File: config.mk
export PLATFORM = ihp-sg13g2
export DESIGN_NAME = led_scan_arb
export DESIGN_NICKNAME = d
export VERILOG_FILES = /design/src/rtl/led_scan_arb.sv
export SDC_FILE = /design/constraint.sdc
export NUM_CORES = 1
export LEC_CHECK = 0
export ABC_AREA = 1
export BUFFER_PORTS_ARGS = -buffer_cell sg13g2_buf_2
export CELL_PAD_IN_SITES_DETAIL_PLACEMENT = 1
export CELL_PAD_IN_SITES_GLOBAL_PLACEMENT = 1
export CORE_MARGIN = 20
export CORE_UTILIZATION = 40
export DETAILED_ROUTE_END_ITERATION = 7
export PLACE_DENSITY = 0.77
export SYNTH_ARGS = -nofsm -noshare
export SYNTH_HDL_FRONTEND = slang
export SYNTH_SLANG_ARGS = --single-unit
File: constraint.sdc
create_clock -name clk -period 1.33 [get_ports clk]
set_clock_uncertainty 0.05 [all_clocks]
set_input_delay 0.1995 -clock clk [delete_from_list [all_inputs] [get_ports clk]]
set_output_delay 0.1995 -clock clk [all_outputs]
set_load 0.03 [all_outputs]
File: src/rtl/led_scan_arb.sv
// led_scan_arb: two-source display arbiter with hold-off, driving an
// 8-digit multiplexed 7-segment display (all outputs active-low).
module led_scan_arb #(
  parameter int unsigned SCAN_DIV = 100000,
  parameter int unsigned HOLD_CYC = 50000000
) (
  input  logic        clk,
  input  logic        rst_n,
  input  logic        req_a,
  input  logic [31:0] data_a,
  output logic        ack_a,
  input  logic        req_b,
  input  logic [31:0] data_b,
  output logic        ack_b,
  output logic [7:0]  led_en,
  output logic [6:0]  led_seg,
  output logic        led_dp,
  output logic [1:0]  owner
);

  localparam int unsigned SCAN_W = (SCAN_DIV > 1) ? $clog2(SCAN_DIV) : 1;
  localparam int unsigned HOLD_W = (HOLD_CYC > 1) ? $clog2(HOLD_CYC) : 1;
  localparam logic [SCAN_W-1:0] SCAN_LAST = SCAN_W'(SCAN_DIV - 1);
  localparam logic [HOLD_W-1:0] HOLD_LAST = HOLD_W'(HOLD_CYC - 1);

  // State encoding doubles as the owner code.
  typedef enum logic [1:0] {
    IDLE   = 2'b00,
    HOLD_A = 2'b01,
    HOLD_B = 2'b10
  } state_e;

  typedef enum logic {
    SRC_A = 1'b0,
    SRC_B = 1'b1
  } src_e;

  state_e            state_q, state_d;
  src_e              last_q, last_d;
  logic              ack_a_q, ack_a_d;
  logic              ack_b_q, ack_b_d;
  logic [31:0]       disp_q, disp_d;
  logic [HOLD_W-1:0] hold_q, hold_d;
  logic [SCAN_W-1:0] scan_q, scan_d;
  logic [2:0]        idx_q, idx_d;
  logic [7:0]        led_en_q, led_en_d;
  logic [6:0]        led_seg_q, led_seg_d;
  logic              led_dp_q, led_dp_d;

  // Hex digit to active-low {ca..cg} segment pattern.
  function automatic logic [6:0] seg_decode(input logic [3:0] nib);
    logic [6:0] s;
    s = 7'b1111111;
    case (nib)
      4'h0: s = 7'b0000001;
      4'h1: s = 7'b1001111;
      4'h2: s = 7'b0010010;
      4'h3: s = 7'b0000110;
      4'h4: s = 7'b1001100;
      4'h5: s = 7'b0100100;
      4'h6: s = 7'b0100000;
      4'h7: s = 7'b0001111;
      4'h8: s = 7'b0000000;
      4'h9: s = 7'b0000100;
      4'hA: s = 7'b0001000;
      4'hB: s = 7'b1100000;
      4'hC: s = 7'b0110001;
      4'hD: s = 7'b1000010;
      4'hE: s = 7'b0110000;
      4'hF: s = 7'b0111000;
    endcase
    return s;
  endfunction

  // Arbitration: grants, same-owner refreshes, hold counter and capture.
  always_comb begin
    logic va, vb, grant_a, grant_b, refresh_a, refresh_b, hold_last;
    state_d   = state_q;
    last_d    = last_q;
    ack_a_d   = 1'b0;
    ack_b_d   = 1'b0;
    disp_d    = disp_q;
    hold_d    = hold_q;
    grant_a   = 1'b0;
    grant_b   = 1'b0;
    refresh_a = 1'b0;
    refresh_b = 1'b0;
    // A request seen while its ack is out belongs to the capture just made.
    va        = req_a & ~ack_a_q;
    vb        = req_b & ~ack_b_q;
    hold_last = (hold_q == HOLD_LAST);

    case (state_q)
      IDLE: begin
        if (va && vb) begin
          if (last_q == SRC_B) grant_a = 1'b1;
          else                 grant_b = 1'b1;
        end else if (va) begin
          grant_a = 1'b1;
        end else if (vb) begin
          grant_b = 1'b1;
        end
      end
      HOLD_A: begin
        hold_d = hold_last ? hold_q : hold_q + HOLD_W'(1);
        if (vb && hold_last) grant_b   = 1'b1;
        else if (va)         refresh_a = 1'b1;
      end
      HOLD_B: begin
        hold_d = hold_last ? hold_q : hold_q + HOLD_W'(1);
        if (va && hold_last) grant_a   = 1'b1;
        else if (vb)         refresh_b = 1'b1;
      end
      default: state_d = IDLE;
    endcase

    if (grant_a) begin
      state_d = HOLD_A;
      last_d  = SRC_A;
      hold_d  = '0;
    end
    if (grant_b) begin
      state_d = HOLD_B;
      last_d  = SRC_B;
      hold_d  = '0;
    end
    if (grant_a || refresh_a) begin
      disp_d  = data_a;
      ack_a_d = 1'b1;
    end
    if (grant_b || refresh_b) begin
      disp_d  = data_b;
      ack_b_d = 1'b1;
    end
  end

  // Digit scan: dwell counter, digit index and registered display drive.
  always_comb begin
    logic scan_last;
    scan_last = (scan_q == SCAN_LAST);
    scan_d    = scan_last ? '0 : scan_q + SCAN_W'(1);
    idx_d     = scan_last ? idx_q + 3'd1 : idx_q;
    led_en_d  = ~(8'h01 << idx_q);
    led_seg_d = seg_decode(disp_q[{idx_q, 2'b00} +: 4]);
    led_dp_d  = ~((idx_q == 3'd0) && (state_q == HOLD_B));
  end

  // All state, asynchronously cleared.
  always_ff @(posedge clk or negedge rst_n) begin
    if (!rst_n) begin
      state_q   <= IDLE;
      last_q    <= SRC_B;
      ack_a_q   <= 1'b0;
      ack_b_q   <= 1'b0;
      disp_q    <= '0;
      hold_q    <= '0;
      scan_q    <= '0;
      idx_q     <= '0;
      led_en_q  <= '1;
      led_seg_q <= '1;
      led_dp_q  <= 1'b1;
    end else begin
      state_q   <= state_d;
      last_q    <= last_d;
      ack_a_q   <= ack_a_d;
      ack_b_q   <= ack_b_d;
      disp_q    <= disp_d;
      hold_q    <= hold_d;
      scan_q    <= scan_d;
      idx_q     <= idx_d;
      led_en_q  <= led_en_d;
      led_seg_q <= led_seg_d;
      led_dp_q  <= led_dp_d;
    end
  end

  assign ack_a   = ack_a_q;
  assign ack_b   = ack_b_q;
  assign led_en  = led_en_q;
  assign led_seg = led_seg_q;
  assign led_dp  = led_dp_q;
  assign owner   = state_q;

endmodule
Word level (Yosys, flattened, before mapping)
Memory sizes are Yosys's and may differ from the RTL's. A register that Yosys moved wholly into a read port is not among the register bits.
Index checks and enable logic that the tools add are counted.

cells by class
  muxes and demuxes = 29
  reduce and logical (&&, ||, !) cells = 15
  bitwise gates (word level) = 6
  shift operators = 2
  equality and inequality tests = 6
  add/subtract/negate cells = 3

operators with widths
  operator                 number
  $mux W26                 4
  $mux W32                 2
  $shiftx A32 B6 Y4        1
  $add A26 B1 Y26 const B  1
  $eq A26 B26 Y1 const B   1
  $add A17 B1 Y17 const B  1
  $eq A17 B17 Y1 const B   1
  $mux W1                  17
  $mux W17                 1
  $not A8 Y8               1
  $shl A1 B3 Y8 const A    1
  $mux W2                  3
  $ne A3 B1 Y1 const B     2
  $logic_and A1 B1 Y1      4
  $pmux W1 S2              2
  $reduce_bool A2 Y1       2
  $add A3 B1 Y3 const B    1
  $logic_not A3 Y1         1
  $not A1 Y1               3
  $reduce_bool A3 Y1       1
  $reduce_or A3 Y1         1
  $and A1 B1 Y1            2
  $eq A2 B1 Y1 const B     1
  $eq A2 B2 Y1 const B     1
  other kinds (5)          6

word-level totals
  input port bits = 68
  memories kept = 1
  output and inout bits = 20
  bits in registers = 92
  bits in read-only memories = 112

memory list
  memory           depth  width  read ports  clocked after Yosys merged registers in  wr ports  line  text
  (no name shown)  16     7      1           1                                        0         54    case (nib)

Longest topological paths before layout
Gate-level depths: netlist of run 1.

  word-level depth = 8
  mapped depth = 16
  mapped depth without buffers = 13

Worst setup path after synthesis of run 1
Ideal clock, no wire load.

  path type = reg-to-reg
  start = register hold_q[4]
  end = register disp_q[10]
  period minus slack after synthesis = 1447 ps
  slack = -117 ps
  path buffers = 3
  setup time = 127 ps
  data arrival time = 1270 ps
  cell stages (with the launch flop) = 15
  path through = dfrbpq_1 > inv_1 > nor3_1 > nand2_2 > nor2_2 > nand2_1 > nor2_1 > nand3b_1 > nand2_1 > buf_4 > inv_4 > nand2_1 > buf_8 > buf_4 > o21ai_1

on the way
  longest elaborated chain between the ends = 6
  elaborated cells between the ends (all ways) = 15
  those cells by class = 1 x eq/ne; 9 x mux; 5 x reduce/logical

ends and longest elaborated chain
  element                                                line      text
  start, declared                                        43        logic [HOLD_W-1:0] hold_q, hold_d;
  start signal, assigned                                 168       hold_q <= hold_d;
  $eq A26 B26 Y1 (*)                                     91        hold_last = (hold_q == HOLD_LAST);
  $logic_and A1 B1 Y1 (on tied branches)                 106, 111
  $mux W1 (on tied branches)                             106, 111
  $pmux W1 S2 / $mux W1 (equally long branches)          93        case (state_q)
  $logic_or A1 B1 Y1 (on tied branches)                  131, 127
  $mux W32 / $reduce_bool A2 Y1 (equally long branches)  --
  end signal, assigned                                   167       disp_q <= disp_d;
  end, declared                                          42        logic [31:0] disp_q, disp_d;

Every way passes the cells marked *; elsewhere a longest branch is shown, timed or not.
A chain may end at the register's enable or synchronous reset.

Worst setup path in the final report of run 1
  start = register ack_a_q, in the netlist ack_a
  end = register disp_q[28]

on the way
  longest elaborated chain between the ends = 7
  elaborated cells between the ends (all ways) = 19
  those cells by class = 12 x mux; 2 x bitwise; 5 x reduce/logical

ends and longest elaborated chain
  element                                                line          text
  start, declared                                        40            logic ack_a_q, ack_a_d;
  start signal, assigned                                 165           ack_a_q <= ack_a_d;
  $not A1 Y1 (*)                                         89            va = req_a & ~ack_a_q;
  $and A1 B1 Y1 (*)                                      89
  $mux W1, or another cell as far along                  98            end else if (va) begin
  $mux W1 (on tied branches)                             95, 106, 111
  $pmux W1 S2 / $mux W1 (equally long branches)          93
  $logic_or A1 B1 Y1 (on tied branches)                  131, 127
  $mux W32 / $reduce_bool A2 Y1 (equally long branches)  --

Marks and branches as above.

==> impl_metrics.json, run 1 <==
{
  "drv_fanout": 1,
  "insertion_delay_ps": 300,
  "pre_cts_ws_ps": -293,
  "fin_ws_ps": -356,
  "cts_sinks": 99,
  "ys_ff_latch": 99,
  "grt_pass1_vias": 5521,
  "finalCritPeriodShare": 1.27,
  "finalCriticalPeriod_ps": 1690,
  "ys_top_cells_by_area": "dfrbpq_1 (53%), nand2b_1 (6.6%), inv_1 (6.6%)",
  "power.ir.vdd_worst_mv": 25.6,
  "io_pins": 88,
  "regArea_um2": 4880,
  "fp-row-count": 39,
  "cp.required_ps": 1460,
  "yosys_most_used_dff": "dfrbpq_1",
  "yosysTopAreaCell": "dfrbpq_1",
  "crit_arrival_ps": 1810,
  "timing.fmax_mhz": 593,
  "antenna_cells": 0,
  "die_area_um2": 36800,
  "finalMaxSlewViolations": 0,
  "path_max_fanout": 6,
  "fin_tns_setup_ps": -18990,
  "viasPerCell": 5.97,
  "fillCellCount": 1522,
  "drt_first_pass_iters": 5,
  "yosysMostFrequentCell": "inv_1",
  "core_area_um2": 22300,
  "cp-start-kind": "flop",
  "yosys_warnings": 1,
  "grt.overflow.total": 0,
  "grtUsageTotal": 0.0907,
  "wirelength_um": 28500,
  "worst_setup_path_end_kind": "flop",
  "path_class": "flop to flop",
  "grt_antenna_before_repair": 0,
  "multiInputGateArea_um2": 3900,
  "design_area_um2": 13600,
  "syn-cell-area_um2": 9210,
  "cap_viol_max_count": 0,
  "vias": 5601,
  "grt_first_pass_wirelength_um": 38100,
  "placedInstanceArea_um2": 11200,
  "status": "finished, violations left",
  "worst_slew_pin_slew_ps": 250,
  "fp.dieW_um": 192,
  "syn_avg_cell_area_um2": 14.9,
  "grt_max_degree": 17,
  "cts.clk_slew.worst_paths_ps": 30,
  "placed_cells": 837,
  "report.final.setup_viol": 71,
  "ant_nets": 0,
  "htree_levels": 4,
  "wl_per_cell_um": 30.3,
  "final_util": 0.610,
  "clockBufferDepth": 2,
  "finalNetCount": 995,
  "final_cells": 938,
  "initial_core_util": 0.413,
  "yosys-top-cells-count": "inv_1 (111), dfrbpq_1 (99), nand2b_1 (67)",
  "hold_viol": 0,
  "hp-class": "input pin to flop",
  "gp_congestion": 0.544,
  "drtIter0Drc": 354,
  "power_density_nw_per_um2": 962,
  "hold_slack_ps": 91.7,
  "syn2layout_area_growth_pct": 47.5,
  "dieHeight_um": 192,
  "numPortBuffers": 87,
  "violations": "fanout limit, setup timing",
  "grt_setup_unrepaired": "true",
  "maxSlewHeadroom": 0.900,
  "power_leakage_nw": 539,
  "hold_buffers": 0,
  "drive_gt1_frac": 0.342,
  "root_buffer": "buf_8",
  "synth_fp_nets": 686,
  "synth_cells": 618,
  "total_power_mw": 13.1,
  "synth_cell_type_count": 29,
  "tap_cells": 0,
  "netlist.area_leader.share": 0.527,
  "numCtsBuffers": 17,
  "dpl.hpwl_um": 17300,
  "ys_seq_area_frac": 0.527,
  "drc": 0,
  "cts_tree": "done"
}
[area by class of cell]
cell class,count,area share
sequential,99,0.359
clock inverter,13,0.00521
inverter,112,0.0497
timing repair buffer,311,0.244
clock buffer,17,0.0551
multi-input combinational,386,0.287
[layout by cell type, fill, tap and decap left out, types with 19 or more instances in the layout]
cell type / n
buf_1: 151
nor2_2: 23
nand2_2: 39
o21ai_1: 51
buf_8: 32
dfrbpq_1: 80
buf_16: 24
dfrbpq_2: 19
nand3_1: 40
nand2_1: 21
buf_2: 117
nor2_1: 36
inv_1: 103
nor3_2: 20
nand2b_1: 66
[per-layer routing]
metal | routed length (um) | vias to the layer above | global-route usage
Metal4 | 1680 | 5 | 0.00441
Metal1 | - | 2681 | -
Metal5 | 36 | - | 0
Metal3 | 10800 | 220 | 0.128
Metal2 | 16000 | 2695 | 0.245
[power by group]
| part | internal, mW | switching, mW |
|---|---|---|
| logic | 2.49 | 2.47 |
| clock network | 1.83 | 0.963 |
| registers | 5.05 | 0.278 |
[state kept, by name, indices dropped and copies added (netlist names), 2 cells and up]
name,cells
owner,2
scan_q,17
disp_q,32
idx_q,3
hold_q,26
led_en,8
led_seg,7
[final timing paths]
| kind | slack (ps) | cells after the start | startpoint | endpoint |
|---|---|---|---|---|
| worst max-delay path | -360 | 13 | ack_a | disp_q[28] |
| worst min-delay path | 90 | 4 | data_a[8] | disp_q[8] |
| min in group asynchronous | 120 | 1 | rst_n | scan_q[11] |
| worst min register to register | 240 | 1 | scan_q[2] | scan_q[2] |
| max in group asynchronous | 700 | 4 | rst_n | hold_q[16] |
| worst max register to register | -360 | 13 | ack_a | disp_q[28] |
[worst max-delay path: stages, from the launching register on]
cell and delay [ps]:
dfrbpq_1 180, nor2b_1 150, inv_1 160, nor3_1 160, o21ai_1 120, nor2b_2 120, o21ai_1 70, nand2_2 90
nand2_2 70, buf_8 100, buf_8 70, buf_8 60, nand3_1 90, o21ai_1 60
[kinds of logic (layout without fill, tap and decap cells)]
logic type             after synthesis  count (layout)  synth area share
AO/OA/AOI/OAI                       90              90            0.0933
AND/OR/NAND/NOR                    287             287             0.271
buffers and inverters              133             453            0.0945
flip-flops                          99              99             0.527
XOR/XNOR                             9               9            0.0142
[repair_timing]
item / in CTS / in global routing
pin swaps: 34 / 56
gates resized for setup: 90 / 93
setup buffers: 58 / 41
setup endpoints to repair: 73 / 80
Power figures use the tool's default switching activity.
==> run 2: changes to the inputs <==
--- a/config.mk
+++ b/config.mk
@@ -10,9 +10,9 @@
 export CELL_PAD_IN_SITES_DETAIL_PLACEMENT = 1
 export CELL_PAD_IN_SITES_GLOBAL_PLACEMENT = 1
 export CORE_MARGIN = 20
-export CORE_UTILIZATION = 40
+export CORE_UTILIZATION = 44
 export DETAILED_ROUTE_END_ITERATION = 7
-export PLACE_DENSITY = 0.77
+export PLACE_DENSITY = 0.8
 export SYNTH_ARGS = -nofsm -noshare
 export SYNTH_HDL_FRONTEND = slang
 export SYNTH_SLANG_ARGS = --single-unit
==> constraint.sdc (replaced) <==
create_clock -name clk -period 1.9 [get_ports clk]
set_clock_uncertainty 0.05 [all_clocks]
set_input_delay 0.285 -clock clk [delete_from_list [all_inputs] [get_ports clk]]
set_output_delay 0.285 -clock clk [all_outputs]
set_load 0.03 [all_outputs]
==> impl_metrics.json, run 2 (same netlist as run 1, synthesis figures left out) <==
{
  "cts_sinks": 99,
  "cp.required_ps": 2010,
  "design_area_um2": 11100,
  "numPortBuffers": 87,
  "power_leakage_nw": 550,
  "finalCritPeriodShare": 0.919,
  "rrSetupSlack_ps": 150,
  "worst_slew_pin_slew_ps": 363,
  "wirelength_um": 20400,
  "holdPathStages": 4,
  "htree_levels": 4,
  "fillCellCount": 1413,
  "wl_metal4_um": 308,
  "tap_cells": 0,
  "top_register": "disp_q",
  "drt_first_pass_iters": 4,
  "drc": 0,
  "whs_endpoint": "disp_q[29]",
  "grt_antenna_before_repair": 0,
  "grt_setup_unrepaired": "false",
  "vias": 4532,
  "clockBufferDepth": 2,
  "pre_cts_ws_ps": -25.7,
  "hp-class": "input pin to flop",
  "final_cell_mix": "inv_1 (122), dfrbpq_1 (99), buf_2 (95), nand2b_1 (67)",
  "cts.clk_slew.worst_paths_ps": 30,
  "viasPerCell": 5.85,
  "gp_congestion": 0.558,
  "reg2reg_to": "disp_q[8]",
  "drive_gt1_frac": 0.187,
  "grt.overflow.total": 0,
  "fp.dieW_um": 185,
  "fp-row-count": 37,
  "worstHoldStart": "data_a[29]",
  "crit_arrival_ps": 1850,
  "status": "finished, violations left",
  "die_area_um2": 34100,
  "wl_per_cell_um": 26.3,
  "insertion_delay_ps": 300,
  "root_buffer": "buf_8",
  "dieHeight_um": 185,
  "cp-start-kind": "flop",
  "antenna_cells": 0,
  "dpl.hpwl_um": 15900,
  "r2r-start": "hold_q[4]",
  "power_density_nw_per_um2": 684,
  "reg2reg_depth": 15,
  "path_class": "flop to flop",
  "initial_core_util": 0.456,
  "worst_setup_path_end_kind": "flop",
  "reg_top3": "disp_q (32), hold_q (26), scan_q (17)",
  "finalNetCount": 832,
  "syn2layout_area_growth_pct": 20.6,
  "numCtsBuffers": 17,
  "finalCriticalPeriod_ps": 1750,
  "drv_fanout": 1,
  "grt_first_pass_wirelength_um": 32300,
  "largest_register_ffs": 32,
  "report.final.setup_viol": 0,
  "violations": "fanout limit",
  "maxSlewHeadroom": 0.855,
  "core_area_um2": 20200,
  "timing.fmax_mhz": 573,
  "dr_wl_metal3_um": 8290,
  "finalMaxSlewViolations": 0,
  "cap_viol_max_count": 0,
  "fin_ws_ps": 154,
  "final_common_cell": "inv_1",
  "hold_viol": 0,
  "grt_max_degree": 17,
  "wl_metal2_um": 11800,
  "io_pins": 88,
  "grtUsageTotal": 0.0819,
  "path_max_fanout": 8,
  "grt_pass1_vias": 4877,
  "drtIter0Drc": 216,
  "cts_tree": "done",
  "power.ir.vdd_worst_mv": 16.3,
  "placedInstanceArea_um2": 10200,
  "ant_nets": 0
}
-- run 2: what timing repair did --
| item | CTS | global route |
|---|---|---|
| resized for setup | 3 | 15 |
| setup buffers | 0 | 5 |
| endpoints found under the hold margin | 0 | 0 |
| setup endpoints to repair | 5 | 34 |
| hold buffers | 0 | 0 |
| pin swaps | 0 | 4 |
-- run 2: area by class of cell --
class                           instances  area (um^2)  area share
Clock buffer                           17          749      0.0675
Clock inverter                         13         70.8     0.00637
Inverter                              112          619      0.0557
Multi-Input combinational cell        386         3540       0.319
Sequential cell                        99         4850       0.437
Timing Repair Buffer                  148         1280       0.115
-- run 2: critical path, cell delays in order, from the launching register on --
cell and delay, ps:
dfrbpq_1 190, inv_1 60, nor3_1 140, nand2_2 100, nor2_2 90, nand2_2 110, nor2_2 100, nand3b_1 110
nand2_2 80, inv_4 50, nand2_2 70, buf_8 100, buf_2 80, buf_2 110, buf_1 80, o21ai_1 100
-- run 2: worst max-delay path by stage --
stage | from | endpoint | slack [ps] | depth (start not counted)
after global routing | owner[1] | hold_q[11] | 2 | 10
after detailed placement | hold_q[0] | disp_q[10] | -30 | 16
final | hold_q[4] | disp_q[8] | 150 | 15
after global placement | hold_q[0] | disp_q[25] | 180 | 14
after CTS | owner[1] | hold_q[11] | 30 | 10
after floorplan | hold_q[4] | disp_q[10] | 450 | 14
-- run 2: power breakdown --
part	internal, mW	total, mW	switching, mW
logic	0.719	1.97	1.25
registers	3.53	3.70	0.170
clock network	1.28	1.93	0.647
-- run 2: through the flow --
stage	hold WS, ps	total power, mW	util	TNS, ps	cells
after detailed placement	225	5.64	0.504	-32.8	740
after floorplan	208	5.01	-	0	618
after global routing	181	7.97	0.550	0	775
after CTS	179	7.61	0.545	0	770
after global placement	220	5.52	0.504	0	739
final	190	7.59	0.550	0	775
-- run 2: layer usage --
metal | vias to the layer above | track usage | part of all wire
Metal1 | 2365 | - | -
Metal2 | 2090 | 0.218 | 0.58
Metal3 | 75 | 0.121 | 0.41
Metal4 | 2 | 0 | 0.015
Metal5 | - | 0 | 0.00020
